--- config.mk ---
export PLATFORM = asap7
export DESIGN_NAME = reg_file_sb
export DESIGN_NICKNAME = d
export VERILOG_FILES = /design/src/rtl/rv_pkg.sv /design/src/rtl/rf_scoreboard.sv /design/src/rtl/reg_file_sb.sv
export SDC_FILE = /design/constraint.sdc
export NUM_CORES = 2
export LEC_CHECK = 0
export BUFFER_PORTS_ARGS = -buffer_cell BUFx2_ASAP7_75t_R
export CORE_MARGIN = 1.2
export CORE_UTILIZATION = 40
export CORNER = BC
export CTS_CLUSTER_SIZE = 10
export DETAILED_ROUTE_END_ITERATION = 7
export RECOVER_POWER = 100
export SYNTH_ARGS = -nofsm -noshare
export SYNTH_HDL_FRONTEND = slang
export SYNTH_HIERARCHICAL = 1
export SYNTH_MINIMUM_KEEP_SIZE = 0
export SYNTH_SLANG_ARGS = --single-unit
--- constraint.sdc ---
# times in ps, capacitances in fF
create_clock -name clk -period 460 [get_ports clk]
set_input_delay 23 -clock clk [delete_from_list [all_inputs] [get_ports clk]]
set_output_delay 23 -clock clk [all_outputs]
set_load 3 [all_outputs]
--- src/rtl/rv_pkg.sv ---
// Shared register-file constants: default widths, register count and the hardwired-zero index.
// Combinational and registered stages elsewhere take their defaults from here.
package rv_pkg;
    localparam int XLEN     = 32;
    localparam int NREG     = 32;
    localparam int REG_AW   = $clog2(NREG);
    localparam int REG_ZERO = 0;

    typedef logic [REG_AW-1:0] reg_addr_t;
endpackage

--- src/rtl/rf_scoreboard.sv ---
// Write-pending scoreboard: one pending bit per register, set on issue, cleared on write-back.
// Latency: iss_ok is combinational; pend_vec updates on the next rising edge.
// Backpressure: iss_ok=0 stalls decode, which holds iss_addr and retries with no state change.
module rf_scoreboard #(
    parameter int NREG = rv_pkg::NREG,
    parameter int AW   = $clog2(NREG)
) (
    input  logic            clk,
    input  logic            rst,
    input  logic            wr_en,
    input  logic [AW-1:0]   wr_addr,
    input  logic            iss_en,
    input  logic [AW-1:0]   iss_addr,
    output logic            iss_ok,
    output logic [NREG-1:0] pend_vec
);
    import rv_pkg::*;

    logic [NREG-1:0] pend_q;
    logic [NREG-1:0] pend_d;
    logic            wr_live;
    logic            iss_live;

    assign wr_live  = wr_en && (wr_addr != AW'(REG_ZERO));
    // A write landing this cycle retires the old producer, so a new reservation may proceed.
    assign iss_ok   = (iss_addr == AW'(REG_ZERO)) || !pend_q[iss_addr]
                      || (wr_en && (wr_addr == iss_addr));
    assign iss_live = iss_en && iss_ok && (iss_addr != AW'(REG_ZERO));

    // Set is applied after clear so a new producer stays outstanding.
    always_comb begin
        pend_d = pend_q;
        if (wr_live) begin
            pend_d[wr_addr] = 1'b0;
        end
        if (iss_live) begin
            pend_d[iss_addr] = 1'b1;
        end
    end

    always_ff @(posedge clk) begin
        if (rst) begin
            pend_q <= '0;
        end else begin
            pend_q <= pend_d;
        end
    end

    assign pend_vec = pend_q;
endmodule

--- src/rtl/reg_file_sb.sv ---
// Multi-read-port integer register file with hardwired-zero x0 and write-pending scoreboard.
// Latency: reads zero-cycle combinational; writes visible next cycle (same cycle with REGFILE_BYPASS_EN).
// Backpressure: none on reads/writes; issue stalls via iss_ok when the destination is still pending.
module reg_file_sb #(
    parameter int XLEN = rv_pkg::XLEN,
    parameter int NREG = rv_pkg::NREG,
    parameter int NRD  = 2,
    parameter int AW   = $clog2(NREG)
) (
    input  logic                clk,
    input  logic                rst,
    input  logic [NRD*AW-1:0]   rd_addr,
    output logic [NRD*XLEN-1:0] rd_data,
    output logic [NRD-1:0]      rd_busy,
    input  logic                wr_en,
    input  logic [AW-1:0]       wr_addr,
    input  logic [XLEN-1:0]     wr_data,
    input  logic                iss_en,
    input  logic [AW-1:0]       iss_addr,
    output logic                iss_ok,
    output logic [NREG-1:0]     pend_vec
);
    import rv_pkg::*;

    logic [XLEN-1:0] regs [NREG];

    rf_scoreboard #(
        .NREG (NREG),
        .AW   (AW)
    ) u_sb (
        .clk      (clk),
        .rst      (rst),
        .wr_en    (wr_en),
        .wr_addr  (wr_addr),
        .iss_en   (iss_en),
        .iss_addr (iss_addr),
        .iss_ok   (iss_ok),
        .pend_vec (pend_vec)
    );

    always_ff @(posedge clk) begin
        if (rst) begin
            for (int i = 0; i < NREG; i++) begin
                regs[i] <= '0;
            end
        end else if (wr_en && (wr_addr != AW'(REG_ZERO))) begin
            regs[wr_addr] <= wr_data;
        end
    end

    for (genvar k = 0; k < NRD; k++) begin : g_rd
        logic [AW-1:0]   addr;
        logic [XLEN-1:0] data;
        logic            busy;

        assign addr = rd_addr[k*AW +: AW];

        always_comb begin
            data = '0;
            busy = 1'b0;
            if (addr != AW'(REG_ZERO)) begin
                data = regs[addr];
                busy = pend_vec[addr];
`ifdef REGFILE_BYPASS_EN
                // Forwarded value belongs to this consumer even if the reg is re-reserved now.
                if (wr_en && (wr_addr == addr)) begin
                    data = wr_data;
                    busy = 1'b0;
                end
`endif
            end
        end

        assign rd_data[k*XLEN +: XLEN] = data;
        assign rd_busy[k]              = busy;
    end
endmodule

Word-level counts from Yosys, hierarchy flattened. Memories as Yosys holds them, arrays and structs flattened. Cells that the tools add are included.

Memories kept: 1. Bits in writable memories: 1024. Register bits: 32. Output and inout port bits: 99.

Magnitude comparators: 6. Equal/unequal tests: 1. Reductions and logical operators: 15. Multiplexer cells: 24. Bitwise operators: 3.

Memory list: regs (words 32, width 32, rd ports 2, clocked after memory_dff 0, wr ports 32, RTL line reg_file_sb.sv:25) `logic [XLEN-1:0] regs [NREG];`.

Operators with widths (number): $mux W32 (5); $and A32 B32 Y32 (1); $not A32 Y32 (1); $or A32 B32 Y32 (1); $reduce_or A32 Y1 (1); $lt A5 B6 Y1 const B (4); $reduce_bool A5 Y1 (4); $bmux W1 S5 (3); $mux W1 (13); $demux W1 S5 (2); $ge A5 B1 Y1 const B (2); $logic_and A1 B1 Y1 (6); $eq A5 B5 Y1 (1); $logic_not A5 Y1 (1); $mux W5 (1); $logic_or A1 B1 Y1 (2); $logic_not A1 Y1 (1).

Depth between registers and ports, before layout.
Word-level depth: 9. Depth in mapped cells: 10. Depth with buffers taken out: 6.

Cells and area by module. The synthesis kept the hierarchy.

Modules (own cells, without submodules): reg_file_sb (sequential area each 289.267 um^2, area each 900.475 um^2, cells an instance 7195, times used 1); rf_scoreboard (sequential area each 9.040 um^2, area each 32.747 um^2, cells an instance 276, times used 1).

Worst setup path before layout. Ideal clock, no wire load.

Path type: input port to output port. Start: input rd_addr[0]. End: output rd_busy[0]. Setup slack: 248.0 ps. Data arrival time: 189.0 ps. Buffers on the path: 6. Stages: 9. Required time: 437.0 ps. Cell sequence: BUFx3 -> BUFx6f -> BUFx4f -> BUFx3 -> BUFx3 -> OR4x1 -> OA21x2 -> AO22x1 -> BUFx2.

Longest elaborated chain between the ends: 3. Elaborated cells on any way between the ends: 4. Classes of those cells: 3 x mux; 1 x reduce/logical.

RTL lines: start, declared (RTL line reg_file_sb.sv:12) `input logic [NRD*AW-1:0] rd_addr,`; $bmux W1 S5 (RTL line reg_file_sb.sv:63) `busy = pend_vec[addr];`; $mux W1 (not written as such) (RTL line reg_file_sb.sv:63); $mux W1 (*) (RTL line reg_file_sb.sv:61) `if (addr != AW'(REG_ZERO)) begin`; end, declared (RTL line reg_file_sb.sv:14) `output logic [NRD-1:0] rd_busy,`.

Mark *: on every way between the ends. The rest lies on a longest branch, timed or not. The select of a mux whose other input is x is not followed.

==> flow_summary.ini <==
[run_status]
status = finished clean

[grt]
grt_max_degree = 110
grt_overflow_total = 0
track_usage = 0.140
grt_first_pass_wirelength_microns = 42900
grt_pass1_vias = 62000

[worst_setup_path]
crit_chain = BUFx2, BUFx2, BUFx2, BUFx2, INVx1, AND5x1, BUFx2, NAND2x1, BUFx2, OAI21x1, OA21x2
cp.arrival_ps = 528
worst-path-buf-inv = 7
crit_path_frequent_cell = BUFx2
path_max_fanout = 39
crit_type = input pin to flip-flop
critical_path_required_ps = 533
critPathSlowestCell = INVx1
critPathCaptureType = flip-flop
cp-start-kind = input pin
crit_family = buffers and inverters
critical-path-max-stage-delay_ps = 88

[clocking]
cts_setup_buffers = 0
clockRootBuffer = BUFx16f
clkSinkCount = 1023
cts_made_buffers = 112
clk_pin_slew_worst_paths_ps = 9
insertion_delay_ps = 85
clockBufferDepth = 3
h-tree-depth = 3
cts_tree = built

[die]
io-pin-count = 155
core-area_sq_um = 2320
rows = 178
dieArea_sq_um = 2570
die_width_microns = 50.7
initial_core_util = 0.403
dieHeight_microns = 50.7

[synthesis]
ys_seq_elements = 1023
syn_area_per_cell_sq_um = 0.125
synth_warnings = 33
syn_inst = 7471
syn_area_sq_um = 933
ys_async_sr_fraction = 0
synth_ff_type = DFFHQNx1
seq_area_frac_synth = 0.320
ys_types = 50
synth_nets = 7527

[routing]
drc = 0
drtIter0Drc = 2149
wl_m3_microns = 15100
dr_total_vias = 75500
wl_microns = 31400
wl_per_cell_microns = 4.09
highest_layer = M7
wl_m2_microns = 11000
drtPass1Iterations = 5
vias_per_cell = 9.83
dr_wl_m4_microns = 4370
drtAntennaViolNets = 0

[cells_and_area]
finalInstanceArea_sq_um = 969
nFillCells = 11000
insertedDiodeCount = 0
drive_gt1_frac = 0.380
syn_to_final_growth_pct = 3.83
final_nets = 7281

[timing]
drv_slew = 0
rsz0062_at_grt = no
period_needed_ps = 455
final_hold_viol_count = 0
fin_skew_ps = 4.37
setup_tns_ps = 0
holdWs_ps = 17.3
max-slew-margin-rel = 0.0383
fmax_mhz = 2200
finalSetupViolCount = 0
worst_pin_slew_ps = 308
finalCritPeriodShare = 0.988

[min_path]
hp-class = input pin to flip-flop

[placed_design]
portBuffers = 153
place_hpwl_microns = 19200
gp_congestion = 0.597
place_area_sq_um = 912

[power_and_ir_drop]
power-per-cell-area_nw_per_um2 = 9790
worst_ir_drop_vdd_uv = 6130
leakage_nw = 658

[run]
drv_cap = 0
-- worst paths after layout --
| check | startpoint | endpoint | slack, ps | cells past startpoint |
|---|---|---|---|---|
| worst max register to register | u_sb/pend_vec[13]$_SDFF_PP0_ | u_sb/pend_vec[12]$_SDFF_PP0_ | 228 | 7 |
| worst max-delay path | rst | regs[28][9]$_SDFFCE_PN0P_ | 5 | 11 |
| worst min-delay path | wr_data[8] | regs[7][8]$_SDFFCE_PN0P_ | 17 | 4 |
| worst min register to register | regs[18][17]$_SDFFCE_PN0P_ | regs[18][17]$_SDFFCE_PN0P_ | 46 | 2 |
-- state kept, by name, summed over array words and instances (netlist names) --
| name | cells |
|---|---|
| u_sb/pend_vec | 31 |
| regs | 992 |
-- worst min-delay path: cells and delay by family --
family | cells | cell delay [ps]
buf+inv | 3 | 57
compound gates | 1 | 26
-- cells by family after synthesis --
family          after synthesis  share of synthesized area
buf+inv                    1488                      0.104
xor+xnor                      4                   0.000687
compound gates             3404                      0.419
simple gates               1551                      0.157
other cells                   1                  0.0000469
flops                      1023                      0.320
-- synthesized netlist by cell type (3+ instances only) --
master | instances | area share
AO22x1 | 3 | 0.00042
DFFHQNx1 | 1023 | 0.32
AO31x2 | 21 | 0.0052
AOI22x1 | 4 | 0.00062
AOI21x1 | 77 | 0.0096
AO32x1 | 131 | 0.016
INVx2 | 3 | 0.00019
NAND2x2 | 8 | 0.0012
OR3x1 | 209 | 0.020
OR4x1 | 40 | 0.0044
NAND2x1 | 741 | 0.069
AO21x2 | 9 | 0.00098
NOR3x1 | 128 | 0.022
OA211x2 | 689 | 0.086
BUFx12f | 4 | 0.0011
OR5x1 | 7 | 0.00087
AND4x1 | 9 | 0.00098
AOI221x1 | 47 | 0.010
AND2x2 | 242 | 0.023
NOR2x1 | 75 | 0.0070
XNOR2x2 | 4 | 0.00069
BUFx6f | 39 | 0.0061
OAI21x1 | 755 | 0.094
OA22x2 | 15 | 0.0023
BUFx2 | 697 | 0.054
AO21x1 | 375 | 0.035
AOI211x1 | 18 | 0.0034
OA31x2 | 30 | 0.0070
OR2x2 | 20 | 0.0019
AO22x2 | 14 | 0.0022
BUFx4f | 12 | 0.0015
AO33x2 | 20 | 0.0031
AND3x1 | 65 | 0.0061
OAI22x1 | 10 | 0.0016
OA221x2 | 18 | 0.0045
AO221x1 | 155 | 0.024
INVx1 | 606 | 0.028
OA21x2 | 1009 | 0.11
BUFx3 | 124 | 0.012
-- power by group --
group / internal [mW] / leakage (nW) / switching [mW] / total (mW)
Clock: 3.20 / 51.2 / 1.48 / 4.68
Combinational: 0.541 / 439 / 0.779 / 1.32
Sequential: 3.44 / 169 / 0.0443 / 3.48
-- per-stage QoR --
| stage | power (mW) | setup slack [ps] | cells | utilization |
|---|---|---|---|---|
| after floorplan | 4.61 | 248 | 7471 | - |
| after global placement | 4.83 | 86.2 | 7413 | 0.393 |
| after detailed placement | 4.83 | 84.2 | 7413 | 0.393 |
| after CTS | 9.46 | 84.3 | 7675 | 0.419 |
| after global routing | 9.64 | 17.6 | 7676 | 0.418 |
| final | 9.48 | 5.41 | 7676 | 0.418 |
-- cell type report --
class,instances,area [sq um],area share
multi-input cells,4959,538,0.555
flip-flops and latches,1023,298,0.308
clock buffers,112,47.9,0.0495
repair buffers,518,43.4,0.0447
inverters,610,26.8,0.0277
well taps,446,13.0,0.0134
clock inverters,7,1.81,0.00187
tie cells,1,0.0437,0.0000451
-- cell usage in the layout (no fill, tap or decap), types with 9 or more instances in the layout --
| cell | netlist | final |
|---|---|---|
| DFFHQNx1 | 1023 | 1023 |
| OA21x2 | 1009 | 1009 |
| OAI21x1 | 755 | 755 |
| NAND2x1 | 741 | 745 |
| OA211x2 | 689 | 689 |
| INVx1 | 606 | 602 |
| BUFx2 | 697 | 378 |
| AO21x1 | 375 | 375 |
| AND2x2 | 242 | 243 |
| OR3x1 | 209 | 209 |
| AO221x1 | 155 | 155 |
| AO32x1 | 131 | 131 |
| NOR3x1 | 128 | 128 |
| BUFx24 | 0 | 103 |
| BUFx3 | 124 | 84 |
| AOI21x1 | 77 | 77 |
| NOR2x1 | 75 | 74 |
| AND3x1 | 65 | 65 |
| BUFx6f | 39 | 51 |
| AOI221x1 | 47 | 47 |
| OR4x1 | 40 | 37 |
| OA31x2 | 30 | 30 |
| AO31x2 | 21 | 21 |
| OR2x2 | 20 | 20 |
| AO33x2 | 20 | 20 |
| OA221x2 | 18 | 18 |
| AOI211x1 | 18 | 18 |
| OA22x2 | 15 | 15 |
| OAI22x1 | 10 | 10 |
| AO22x1 | 3 | 10 |
| BUFx16f | 0 | 10 |
| AO21x2 | 9 | 9 |
-- repair_timing --
action / in CTS / in global routing
gates resized for setup: 0 / 0
hold buffers: 143 / 0
hold endpoints to repair: 1023 / 0
-- layer usage --
metal | track usage | up-vias
M1 | - | 25900
M2 | 0.321 | 42800
M3 | 0.286 | 6130
M4 | 0.0480 | 619
M5 | 0.0264 | 15
M6 | 0.0000956 | 8
M7 | 0.000301 | -
(Power assumes the default switching activity.)
